===== src/rtl/rleenc_gen_if.sv =====
// rleenc_gen_if: bus bundle for the run-length encoder.
// Carries the start/scan controls, the coefficient RAM read port and the
// symbol stream towards the Huffman/hash-table stage.
// slave  : the encoder side.
// master : the controlling environment (start logic, RAM, symbol consumer).
interface rleenc_gen_if #(
    parameter int WIDTH = 16,
    parameter int LOG2N = 6
) ();
    logic                    en;
    logic                    zz;
    logic                    dc_clr;
    logic                    rdy;
    logic [LOG2N-1:0]        addr;
    logic signed [WIDTH-1:0] q;
    logic                    h_rdy;
    logic                    h_en;
    logic signed [WIDTH-1:0] h_val;
    logic [LOG2N-1:0]        h_len;
    logic                    h_dc;
    logic                    h_end;

    modport slave (
        input  en, zz, dc_clr, q, h_rdy,
        output rdy, addr, h_en, h_val, h_len, h_dc, h_end
    );

    modport master (
        output en, zz, dc_clr, q, h_rdy,
        input  rdy, addr, h_en, h_val, h_len, h_dc, h_end
    );
endinterface


===== src/rtl/rleenc_gen.sv =====
// rleenc_gen: run-length encoder for one block of 2^LOG2N signed coefficients.
// Reads the block from a synchronous RAM (one edge read latency) in raster or
// 8x8 zigzag order and emits a DC symbol, (level, run) pairs and an end marker.
// Optional feature macro: RLEENC_DCPRED_EN enables DC prediction (the DC symbol
// carries the difference to the previous block's raw DC coefficient).
module rleenc_gen #(
    parameter int WIDTH = 16,
    parameter int LOG2N = 6
) (
    input  logic        clk,
    input  logic        reset_n,
    rleenc_gen_if.slave bus
);
    typedef enum logic [2:0] {IDLE, FETCH, EVAL, EMIT, EOB} state_t;

    localparam logic [LOG2N-1:0] KLAST = '1;
    localparam logic [LOG2N-1:0] ONE   = LOG2N'(1);
    localparam logic [LOG2N-1:0] TWO   = LOG2N'(2);

    // Standard MPEG-2/JPEG 8x8 zigzag scan order.
    localparam logic [5:0] ZZ_ROM [64] = '{
        6'd0,  6'd1,  6'd8,  6'd16, 6'd9,  6'd2,  6'd3,  6'd10,
        6'd17, 6'd24, 6'd32, 6'd25, 6'd18, 6'd11, 6'd4,  6'd5,
        6'd12, 6'd19, 6'd26, 6'd33, 6'd40, 6'd48, 6'd41, 6'd34,
        6'd27, 6'd20, 6'd13, 6'd6,  6'd7,  6'd14, 6'd21, 6'd28,
        6'd35, 6'd42, 6'd49, 6'd56, 6'd57, 6'd50, 6'd43, 6'd36,
        6'd29, 6'd22, 6'd15, 6'd23, 6'd30, 6'd37, 6'd44, 6'd51,
        6'd58, 6'd59, 6'd52, 6'd45, 6'd38, 6'd31, 6'd39, 6'd46,
        6'd53, 6'd60, 6'd61, 6'd54, 6'd47, 6'd55, 6'd62, 6'd63
    };

    state_t                  state;
    logic [LOG2N-1:0]        k;
    logic [LOG2N-1:0]        run;
    logic                    zz_lat;
    logic signed [WIDTH-1:0] pend_val;
    logic [LOG2N-1:0]        pend_len;
    logic                    pend_dc;
    logic signed [WIDTH-1:0] dc_val;
    logic signed [WIDTH-1:0] sym_val;
    logic [LOG2N-1:0]        sym_len;
    logic                    is_dc;
    logic                    sym_found;

    // Scan index to RAM address; zigzag only exists for the 8x8 block size.
    function automatic logic [LOG2N-1:0] map_idx(input logic [LOG2N-1:0] i,
                                                 input logic zmode);
        if (LOG2N == 6 && zmode) return LOG2N'(ZZ_ROM[6'(i)]);
        return i;
    endfunction

    assign is_dc     = (k == '0);
    assign sym_found = is_dc || (bus.q != '0);
    assign sym_val   = is_dc ? dc_val : bus.q;
    assign sym_len   = is_dc ? '0 : run;

`ifdef RLEENC_DCPRED_EN
    logic signed [WIDTH-1:0] pred;

    // DC predictor: cleared from idle on dc_clr, reloaded with each raw DC coefficient
    always_ff @(posedge clk or negedge reset_n) begin
        if (!reset_n)
            pred <= '0;
        else if (state == IDLE && bus.dc_clr)
            pred <= '0;
        else if (state == EVAL && is_dc)
            pred <= bus.q;
    end

    assign dc_val = bus.q - pred;
`else
    logic unused_dc_clr;
    assign unused_dc_clr = bus.dc_clr;
    assign dc_val        = bus.q;
`endif

    // Pending symbol, kept while the consumer holds h_rdy low
    always_ff @(posedge clk) begin
        if (state == EVAL && sym_found) begin
            pend_val <= sym_val;
            pend_len <= sym_len;
            pend_dc  <= is_dc;
        end
    end

    // Scan FSM: address generation, run counting and registered symbol strobes
    always_ff @(posedge clk or negedge reset_n) begin
        if (!reset_n) begin
            state    <= IDLE;
            bus.rdy  <= 1'b1;
            bus.addr <= '0;
            bus.h_en <= 1'b0;
            bus.h_val <= '0;
            bus.h_len <= '0;
            bus.h_dc  <= 1'b0;
            bus.h_end <= 1'b0;
            k        <= '0;
            run      <= '0;
            zz_lat   <= 1'b0;
        end else begin
            // Symbol fields read as zero outside a strobe.
            bus.h_en  <= 1'b0;
            bus.h_val <= '0;
            bus.h_len <= '0;
            bus.h_dc  <= 1'b0;
            bus.h_end <= 1'b0;
            case (state)
                IDLE: begin
                    if (bus.en) begin
                        zz_lat   <= bus.zz;
                        k        <= '0;
                        run      <= '0;
                        bus.addr <= map_idx('0, bus.zz);
                        bus.rdy  <= 1'b0;
                        state    <= FETCH;
                    end
                end
                FETCH: begin
                    // RAM is reading map(0); run the address one index ahead from here on.
                    bus.addr <= map_idx(k + ONE, zz_lat);
                    state    <= EVAL;
                end
                EVAL: begin
                    if (sym_found) begin
                        if (bus.h_rdy) begin
                            bus.h_en  <= 1'b1;
                            bus.h_val <= sym_val;
                            bus.h_len <= sym_len;
                            bus.h_dc  <= is_dc;
                        end
                        run   <= '0;
                        state <= EMIT;
                    end else begin
                        run <= run + ONE;
                        if (k == KLAST) begin
                            state <= EOB;
                        end else begin
                            k        <= k + ONE;
                            bus.addr <= map_idx(k + TWO, zz_lat);
                        end
                    end
                end
                EMIT: begin
                    if (bus.h_en) begin
                        // Strobe cycle: h_rdy is ignored here, then the scan resumes.
                        if (k == KLAST) begin
                            state <= EOB;
                        end else begin
                            k        <= k + ONE;
                            bus.addr <= map_idx(k + TWO, zz_lat);
                            state    <= EVAL;
                        end
                    end else if (bus.h_rdy) begin
                        bus.h_en  <= 1'b1;
                        bus.h_val <= pend_val;
                        bus.h_len <= pend_len;
                        bus.h_dc  <= pend_dc;
                    end
                end
                EOB: begin
                    if (bus.h_en) begin
                        bus.rdy <= 1'b1;
                        state   <= IDLE;
                    end else if (bus.h_rdy) begin
                        bus.h_en  <= 1'b1;
                        bus.h_end <= 1'b1;
                    end
                end
                default: state <= IDLE;
            endcase
        end
    end
endmodule


===== src/flat_wrapper.sv =====
// flat-port wrapper written by rule: the top's interface ports become plain ports
module rleenc_gen_flat 
#(
    parameter int WIDTH = 16,
    parameter int LOG2N = 6
)
  (clk, reset_n, bus_en, bus_zz, bus_dc_clr, bus_q, bus_h_rdy, bus_rdy, bus_addr, bus_h_en, bus_h_val, bus_h_len, bus_h_dc, bus_h_end);
  rleenc_gen_if #(.WIDTH(WIDTH), .LOG2N(LOG2N)) bus_i ();
  input  logic clk;
  input  logic reset_n;
  input wire logic [$bits(bus_i.en)-1:0] bus_en;
  input wire logic [$bits(bus_i.zz)-1:0] bus_zz;
  input wire logic [$bits(bus_i.dc_clr)-1:0] bus_dc_clr;
  input wire logic [$bits(bus_i.q)-1:0] bus_q;
  input wire logic [$bits(bus_i.h_rdy)-1:0] bus_h_rdy;
  output wire logic [$bits(bus_i.rdy)-1:0] bus_rdy;
  output wire logic [$bits(bus_i.addr)-1:0] bus_addr;
  output wire logic [$bits(bus_i.h_en)-1:0] bus_h_en;
  output wire logic [$bits(bus_i.h_val)-1:0] bus_h_val;
  output wire logic [$bits(bus_i.h_len)-1:0] bus_h_len;
  output wire logic [$bits(bus_i.h_dc)-1:0] bus_h_dc;
  output wire logic [$bits(bus_i.h_end)-1:0] bus_h_end;
  assign bus_i.en = bus_en;
  assign bus_i.zz = bus_zz;
  assign bus_i.dc_clr = bus_dc_clr;
  assign bus_i.q = bus_q;
  assign bus_i.h_rdy = bus_h_rdy;
  assign bus_rdy = bus_i.rdy;
  assign bus_addr = bus_i.addr;
  assign bus_h_en = bus_i.h_en;
  assign bus_h_val = bus_i.h_val;
  assign bus_h_len = bus_i.h_len;
  assign bus_h_dc = bus_i.h_dc;
  assign bus_h_end = bus_i.h_end;
  rleenc_gen #(.WIDTH(WIDTH), .LOG2N(LOG2N)) u_core (.clk(clk), .reset_n(reset_n), .bus(bus_i));
endmodule

===== config.mk =====
export PLATFORM = ihp-sg13g2
export DESIGN_NAME = rleenc_gen_flat
export DESIGN_NICKNAME = d
export VERILOG_FILES = /design/src/rtl/rleenc_gen_if.sv /design/src/rtl/rleenc_gen.sv /design/src/flat_wrapper.sv
export SDC_FILE = /design/constraint.sdc
export NUM_CORES = 1
export LEC_CHECK = 0
export BUFFER_PORTS_ARGS = -buffer_cell sg13g2_buf_4
export CAP_MARGIN = 20
export CORE_UTILIZATION = 25
export DETAILED_ROUTE_END_ITERATION = 10
export PLACE_DENSITY = 0.4
export SLEW_MARGIN = 25
export SYNTH_ARGS = -nofsm -noshare
export SYNTH_HDL_FRONTEND = slang
export SYNTH_SLANG_ARGS = --single-unit

===== constraint.sdc =====
create_clock -name clk -period 1.5 [get_ports clk]
set_input_delay 0.3 -clock clk [delete_from_list [all_inputs] [get_ports clk]]
set_output_delay 0.3 -clock clk [all_outputs]
set_load 0.05 [all_outputs]

# == Yosys cells after proc, flatten, opt, wreduce, memory -nomap -nowiden ==
# Memory sizes are Yosys's and may differ from the RTL's.
# Cells that the tools add are included.
# totals
ff_bits,71
rom_bits,768
in_bits,22
output_inout_bits,32
mem_count,2
# mem_list
name,depth,word_bits,read_ports,rd_ports_with_merged_regs,write_ports,line_no,rtl
(no name shown),64,6,1,0,0,rleenc_gen.sv:48,if (LOG2N == 6 && zmode) return LOG2N'(ZZ_ROM[6'(i)]);
(no name shown),64,6,1,0,0,rleenc_gen.sv:48,
# classes
n_addsub,3
magnitude_cmp,2
eq_ne,12
n_mux,65
bitwise_logic,2
n_reduce_logical,16
# ops
operator,n
$mux W6,26
$mux W16,4
$pmux W16 S2,1
$pmux W6 S2,2
$pmux W6 S4,1
$mux W1,20
$mux W3,6
$pmux W6 S3,1
$reduce_bool A16 Y1,1
$pmux W3 S5,1
$ge A7 B7 Y1 const B,2
$not A6 Y7,2
$add A6 B1 Y6 const B,2
$ne A2 B2 Y1 const B,4
$reduce_and A4 Y1,2
$add A6 B2 Y6 const B,1
$eq A3 B2 Y1 const B,2
$eq A6 B6 Y1 const B,1
$logic_not A6 Y1,1
$pmux W1 S2,3
$reduce_and A6 Y1,1
$ne A2 B1 Y1 const B,2
$reduce_and A2 Y1,2
$reduce_bool A2 Y1,2
10 further kinds,10

# == Logic depth before layout (Yosys ltp) ==
# Gate-level depths: netlist of the first run.
# depth
ltp_word,10
depth_mapped,12

# == Worst setup path before layout of the first run ==
# Ideal clock, no wire load.
# synth_path
path_kind,in2reg
startpoint,in bus_q[14]
endpoint,reg u_core.k[4]
setup_ps,129
arrival_ps,1217
t_required_ps,1371
setup_slack_ps,154
cell_stages,10
path_cell_list,nor4_2 > nand4_1 > o21ai_1 > buf_4 > nand3_1 > buf_4 > buf_8 > nor3_2 > a21oi_1 > o21ai_1
# synth_between
elab_chain_cells,4
# synth_rtl
element,line_no,rtl
from (decl),flat_wrapper.sv:14,input wire logic [$bits(bus_i.q)-1:0] bus_q;
$reduce_bool A16 Y1,rleenc_gen.sv:53,assign sym_found = is_dc || (bus.q != '0);
$logic_or A1 B1 Y1,rleenc_gen.sv:53,
$ne A2 B2 Y1 (no line),--,
$reduce_and A4 Y1 (no line),--,
to (signal assigned),rleenc_gen.sv:138,k <= k + ONE;
to (signal assigned),rleenc_gen.sv:149,k <= k + ONE;
to (decl),rleenc_gen.sv:33,logic [LOG2N-1:0] k;
# Every way passes these cells.
# A chain may end at the register's enable or synchronous reset.

# == Worst setup path in the final report of the first run ==
# layout_path
startpoint,reg u_core.k[3]
endpoint,reg u_core.bus.addr[0] (netlist name)
# layout_between
elab_chain_cells,10
# layout_rtl
element,line_no,rtl
$add A6 B2 Y6,"rleenc_gen.sv:139, rleenc_gen.sv:150",
$not A6 Y7 (not written as such),rleenc_gen.sv:48,
$mem_v2 Z64 W6,--,
$mux W6 (not written as such) (2 in a row),rleenc_gen.sv:48,
$mux W6,rleenc_gen.sv:48,
$mux W6,rleenc_gen.sv:49,return i;
"$mux W6, on equally long branches","rleenc_gen.sv:146, rleenc_gen.sv:135",
"$mux W6, on equally long branches","rleenc_gen.sv:144, rleenc_gen.sv:124",
$pmux W6 S4,rleenc_gen.sv:107,case (state)
# Parallel ways exist; a longest one is shown, timed or not. The select of a mux whose other input is x is not followed.

==> flow_summary_export.csv, run 1 <==
group,metric,value,unit
cells_and_area,layout_common_cells,"138 x buf_1, 69 x o21ai_1, 65 x dfrbpq_1",
cells_and_area,area_delta_synth_final,34.45,%
placement,placed_area,0.01017,mm2
placement,pre_cts_slack,-0.2561,ns
clock_tree,cts.sinks,71,
cells_and_area,n_fill_cell,2157,
setup_path,cp_data_required_time,1.65,ns
detailed_routing,via_per_inst,6.168,
yosys,ys_seq_elements,71,
cells_and_area,regArea,0.003489,mm2
sta,setup_ws,0.08456,ns
yosys,netlist_area,0.008226,mm2
run_status,status,"complete, but fails checks",
clock_tree,clk_latency,0.30,ns
detailed_routing,metal2_length,10410,um
setup_path,regToRegSetupSlack,0.08,ns
detailed_routing,initialDrtViolationCount,317,
global_routing,overflow,0,
detailed_routing,post_drt_wl_per_cell,27.26,um
global_routing,grt_first_pass_wirelength,33430,um
setup_path,cp_max_fo,8,
power_and_ir_drop,vdd.ir_drop.worst,17.15,mV
sta,slew_headroom,85.50,%
yosys,yosys_most_used_dff,"dfrbpq_1",
detailed_routing,wl_metal4,828,um
setup_path,rr_endpoint,"u_core.bus.addr[0]",
yosys,yosysWarnings,1,
yosys,seq_area_frac_synth,42.29,%
clock_tree,clockBufferDepth,2,
detailed_routing,drc,0,
sta,drv_slew,0,
floorplan,die_width,216.4,um
setup_path,critical_path_class,"reg -> reg",
yosys,synth_cell_types,33,
sta,whs,0.1915,ns
power_and_ir_drop,p_per_area,1032,mW/mm2
hold_path,hold_end,"u_core.bus.h_end",
floorplan,pin_count,54,
clock_tree,root_buffer,"buf_8",
cells_and_area,multi_input_area,0.004035,mm2
detailed_routing,highest_layer,"Metal4",
detailed_routing,dr_wl_metal3,10300,um
floorplan,initial_core_util,25.59,%
clock_tree,numCtsBuffers,17,
sta,hold_viol,0,
sta,fin_crit,1.415,ns
run_status,violations,"fanout limit",
power_and_ir_drop,leakagePower,1378,nW
sta,worstMarginPinSlew,0.3637,ns
cells_and_area,fin_area,0.01106,mm2
sta,fin_tns_setup,0,ns
detailed_routing,vias,4873,
setup_path,arrival,1.57,ns
sta,skew,0.01201,ns
yosys,avgSynthCellArea,14.61,um2
clock_tree,clk_pin_slew_worst_paths,0.03,ns
hold_path,hold_start,"bus_h_rdy",
setup_path,reg2reg_depth,8,
setup_path,start_kind,"register",
global_routing,grt_max_degree,17,
global_routing,antenna_found_initial,0,
yosys,synthCells,563,
global_routing,track_usage,6.121,%
sta,period_share,94.36,%
placement,dp_cells,763,
cells_and_area,antenna_cells,0,
clock_tree,htreeDepth,4,
cells_and_area,stdcell_count,790,
placement,gp_congestion,0.5071,
sta,fanout_violations,1,
sta,setup-violations-final,0,
detailed_routing,ant_nets,0,
setup_path,worst_r2r_startpoint,"u_core.k[3]",
placement,port_buffers,52,
sta,fmax,706.5,MHz
hold_path,hold_depth,2,
clock_tree,hold_buffers,0,
detailed_routing,drt-total-wl,21540,um
floorplan,die_h,216.4,um
detailed_routing,drtPass1Iterations,5,
clock_tree,cts_tree,"done",
floorplan,coreArea,0.03215,mm2
run,drv_cap,0,
global_routing,grt_pass1_vias,5079,
cells_and_area,layout_commonest_cell,"buf_1",
hold_path,hp-class,"in -> reg",
floorplan,taps,0,
floorplan,row_count,47,
setup_path,endpoint_kind,"register",
cells_and_area,nets,805,
placement,dp_hpwl,17360,um
cells_and_area,drive_above_1_share,17.85,%
floorplan,die-area,0.04683,mm2
## where the power goes
| group | total (W) | switching [W] | internal, W |
|---|---|---|---|
| sequential | 0.00368 | 0.000248 | 0.00343 |
| combinational | 0.00547 | 0.00314 | 0.00233 |
| clock | 0.00227 | 0.000663 | 0.00161 |
## cell usage after synthesis (all sizes together), types with 6 or more instances
| cell type | number | area, um2 |
|---|---|---|
| xnor2 | 6 | 87.09 |
| a22oi | 44 | 477.3 |
| inv | 36 | 196.0 |
| a21oi | 38 | 344.7 |
| nand2b | 14 | 137.9 |
| nor3 | 16 | 159.7 |
| a221oi | 14 | 203.2 |
| dfrbpq | 71 | 3478 |
| o21ai | 69 | 626.0 |
| nor2 | 41 | 301.2 |
| nand2 | 57 | 420.9 |
| nor4 | 9 | 141.5 |
| and2 | 12 | 108.9 |
| nor2b | 15 | 139.7 |
| nand3 | 14 | 127.0 |
| mux2 | 23 | 417.3 |
| buf | 57 | 542.5 |
| a21o | 11 | 139.7 |
## flip-flops by register name (all words and copies together) (netlist names)
| signal | flops |
|---|---|
| u_core.bus.h_val | 16 |
| u_core.pend_val | 16 |
| u_core.bus.addr | 6 |
| u_core.bus.h_len | 6 |
| u_core.k | 6 |
| u_core.pend_len | 6 |
| u_core.run | 6 |
| u_core.state | 3 |
| u_core.bus.h_dc | 1 |
| u_core.bus.h_en | 1 |
| u_core.bus.h_end | 1 |
| u_core.bus.rdy | 1 |
| u_core.pend_dc | 1 |
| u_core.zz_lat | 1 |
## worst max path at each step
stage	start	endpoint	slack, ns	cells after the start
floorplan	bus_q[14]	u_core.k[4]	0.15	10
detailed placement	bus_q[2]	u_core.pend_val[8]	-0.26	8
CTS	u_core.k[3]	u_core.bus.addr[1]	0.02	9
global route	bus_q[7]	u_core.k[3]	-0.0008	11
finish	u_core.k[3]	u_core.bus.addr[0]	0.08	8
global placement	bus_q[2]	u_core.pend_val[8]	-0.25	8
## layout make-up
| type | instances | share of cell area [%] |
|---|---|---|
| Multi-Input combinational cell | 398 | 36.48 |
| Sequential cell | 71 | 31.55 |
| Timing Repair Buffer | 236 | 21.46 |
| Clock buffer | 17 | 6.775 |
| Inverter | 36 | 1.788 |
| Tie cell | 23 | 1.509 |
| Clock inverter | 9 | 0.4429 |
## per-layer routing
layer   global-route usage, %  vias to the layer above
Metal1                      -                     2444
Metal2                  14.31                     2287
Metal3                  10.54                      142
Metal4                      0                        0
Metal5                      0                        -
## critical path, stage by stage (launching register included)
cell and delay, ns:
dfrbpq_2 0.20, buf_8 0.09, buf_2 0.10, nor2b_1 0.19, a21oi_1 0.12, nor3_1 0.17, o21ai_1 0.11, a221oi_1 0.21
a22oi_1 0.09
## cell families (layout without fill, tap and decap cells)
family                    Yosys count  after routing  share of synthesized area [%]
buffers and inverters              93            298                          8.978
xor gates and xnor gates            6              6                          1.059
AOI/OAI and AO/OA                 176            176                          21.78
other                               1             23                        0.08824
DFF                                71             71                          42.29
muxes                              23             23                          5.074
and+or+nand+nor                   193            193                          20.74
## repair_timing
| item | CTS | global route |
|---|---|---|
| setup buffers | 0 | 2 |
| setup endpoints to repair | 0 | 19 |
| resized for setup | 0 | 22 |
## stage by stage
stage / utilization (%) / power (W)
floorplan: - / 0.007014
global placement: 31.63 / 0.009051
detailed placement: 31.63 / 0.009033
CTS: 34.11 / 0.01139
global route: 34.40 / 0.01210
finish: 34.40 / 0.01142
Note: power is estimated with default switching activity, not from simulation.
==> run 2: changes to the inputs <==
--- a/config.mk
+++ b/config.mk
@@ -7,9 +7,11 @@
 export LEC_CHECK = 0
 export BUFFER_PORTS_ARGS = -buffer_cell sg13g2_buf_4
 export CAP_MARGIN = 20
-export CORE_UTILIZATION = 25
+export CORE_MARGIN = 20
+export CORE_UTILIZATION = 55
 export DETAILED_ROUTE_END_ITERATION = 10
-export PLACE_DENSITY = 0.4
+export GPL_ROUTABILITY_DRIVEN = 1
+export PLACE_DENSITY = 0.77
 export SLEW_MARGIN = 25
 export SYNTH_ARGS = -nofsm -noshare
 export SYNTH_HDL_FRONTEND = slang
==> flow_summary_export.csv, run 2 (synthesis results as in run 1) <==
group,metric,value,unit
run_status,status,"complete, but fails checks",
run_status,violations,"fanout limit",
clock_tree,numCtsBuffers,17,
sta,slew_headroom,86.53,%
cells_and_area,stdcell_count,741,
sta,setup-violations-final,0,
cells_and_area,top_regs,"u_core.bus.h_val (16), u_core.pend_val (16)",
setup_path,worst_r2r_startpoint,"u_core.k[2]",
floorplan,initial_core_util,57.58,%
detailed_routing,ant_nets,0,
setup_path,crit_chain,"buf_8 -> buf_1 -> and2_1 -> a221oi_1 -> a221oi_1 -> nor3_1 -> o21ai_1 -> mux2_1",
cells_and_area,layout_commonest_cell,"buf_1",
sta,rsz0062_at_grt,"false",
detailed_routing,drc,0,
setup_path,slowest_delay,0.21,ns
sta,period_share,96.43,%
global_routing,overflow,0,
setup_path,cp_max_fo,8,
power_and_ir_drop,switching_share,37.24,%
power_and_ir_drop,clockPowerShare,13.3,%
placement,placed_area,0.009680,mm2
floorplan,die-area,0.02634,mm2
placement,dp_hpwl,14610,um
clock_tree,root_buffer,"buf_4",
setup_path,cpMostUsedCell,"a221oi_1",
sta,drv_slew,0,
setup_path,cp_data_required_time,1.71,ns
clock_tree,hold_buffers,0,
cells_and_area,nets,756,
hold_path,hp-class,"in -> reg",
floorplan,coreArea,0.01429,mm2
power_and_ir_drop,switchingPower,0.003729,W
power_and_ir_drop,p_seq_share,36.7,%
power_and_ir_drop,pwr-share-comb,50.0,%
setup_path,crit_buf_inv,2,
sta,hold_viol,0,
power_and_ir_drop,p_per_area,980.9,mW/mm2
clock_tree,cts_tree,"done",
hold_path,hold_depth,2,
setup_path,start_kind,"register",
placement,port_buffers,52,
sta,setup_ws,0.05356,ns
placement,pre_cts_slack,-0.2905,ns
global_routing,grt_pass1_vias,4632,
placement,gp_congestion,0.5434,
clock_tree,htreeDepth,4,
sta,fin_crit,1.446,ns
floorplan,taps,0,
setup_path,rr_endpoint,"u_core.bus.addr[3]",
detailed_routing,via_per_inst,6.502,
floorplan,die_width,162.3,um
setup_path,cpLargestDelayFamily,"compound AO/OA/AOI/OAI gates",
setup_path,critical_path_class,"reg -> reg",
cells_and_area,area_delta_synth_final,24.08,%
detailed_routing,drtPass1Iterations,5,
cells_and_area,antenna_cells,0,
detailed_routing,initialDrtViolationCount,430,
clock_tree,clk_latency,0.33,ns
floorplan,die_h,162.3,um
global_routing,antenna_found_initial,0,
setup_path,reg2reg_depth,8,
cells_and_area,layout_common_cells,"105 x buf_1, 69 x o21ai_1, 69 x dfrbpq_1",
clock_tree,cts.sinks,71,
cells_and_area,fin_util,71.45,%
clock_tree,clk_pin_slew_worst_paths,0.03,ns
setup_path,slowest_stage,"a221oi_1",
floorplan,pin_count,54,
sta,worstMarginPinSlew,0.3377,ns
detailed_routing,vias,4818,
global_routing,grt_max_degree,17,
sta,skew,0.005491,ns
floorplan,row_count,31,
sta,fanout_violations,1,
global_routing,track_usage,9.638,%
setup_path,regToRegSetupSlack,0.05,ns
run,drv_cap,0,
detailed_routing,post_drt_wl_per_cell,24.96,um
global_routing,grt_first_pass_wirelength,29470,um
setup_path,endpoint_kind,"register",
power_and_ir_drop,leakagePower,327.1,nW
setup_path,arrival,1.66,ns
hold_path,hold_end,"u_core.bus.h_end",
power_and_ir_drop,p_int,0.006284,W
cells_and_area,drive_above_1_share,16.33,%
placement,dp_cells,712,
clock_tree,clockBufferDepth,2,
hold_path,hold_start,"bus_h_rdy",
sta,fmax,691.4,MHz
power_and_ir_drop,p_total,0.01001,W
detailed_routing,drt-total-wl,18500,um
cells_and_area,fin_area,0.01021,mm2
power_and_ir_drop,vdd.ir_drop.worst,12.67,mV
-- run 2: cell count changes in the layout (fill, tap and decap cells not counted), moves of 4 or more --
cell      delta
buf_1       -33
buf_16      -16
buf_8       +10
buf_2        -5
buf_4        -5
dfrbpq_1     +4
dfrbpq_2     -4
-- run 2: final cells by class --
type                       count  area [um2]
clock buffer                  17       391.9
clock inverter                 9       48.99
fill                         664        4079
inverter                      36       196.0
multi-input combinational    398        4039
sequential                    71        3482
tie                           23       166.9
timing repair buffer         187        1883
-- run 2: per-stage QoR --
step	setup TNS (ns)	hold slack (ns)
5_1_grt	0	0.1174
3_5_place_dp	-9.727	0.2767
4_1_cts	0	0.1288
6_report	0	0.1412
3_3_place_gp	-6.554	0.2719
2_1_floorplan	0	0.2622
-- run 2: repair_timing --
action	4_1_cts	5_1_grt
gates resized for setup	0	15
endpoints found under the hold margin	0	0
setup endpoints to repair	0	21
setup buffers	0	3
-- run 2: worst max-delay path by stage --
stage          slack (ns)  cells past startpoint         from             endpoint
6_report             0.05                      8  u_core.k[2]   u_core.bus.addr[3]
5_1_grt            0.0005                      8  u_core.k[1]   u_core.bus.addr[5]
4_1_cts             0.004                      7  u_core.k[3]   u_core.bus.addr[0]
3_5_place_dp        -0.29                      8     bus_q[2]   u_core.pend_val[5]
3_3_place_gp        -0.20                      8     bus_q[2]  u_core.pend_val[15]
2_1_floorplan        0.15                     10    bus_q[14]          u_core.k[4]
-- run 2: per-layer routing --
metal | global-route usage [%] | routed length [um] | part of all wire (%) | vias up
Metal5 | 0 | 47 | 0.25 | -
Metal3 | 15.25 | 8369 | 45 | 259
Metal2 | 24.21 | 8801 | 48 | 2202
Metal1 | - | - | - | 2345
Metal4 | 0.1920 | 1279 | 6.9 | 12
-- run 2: worst reg2reg max path, stage by stage, from the launching register on --
cell and delay [ns]:
dfrbpq_1 0.20, buf_8 0.10, buf_1 0.14, and2_1 0.15, a221oi_1 0.21, a221oi_1 0.14
nor3_1 0.16, o21ai_1 0.10, mux2_1 0.12
-- run 2: power groups by stage --
stage | sequential, W | combinational [W] | clock [W]
finish | 0.00367 | 0.00500 | 0.00134
global route | 0.00370 | 0.00539 | 0.00144
CTS | 0.00367 | 0.00485 | 0.00136
global placement | 0.00367 | 0.00469 | 0
floorplan | 0.00398 | 0.00304 | 0
detailed placement | 0.00369 | 0.00481 | 0
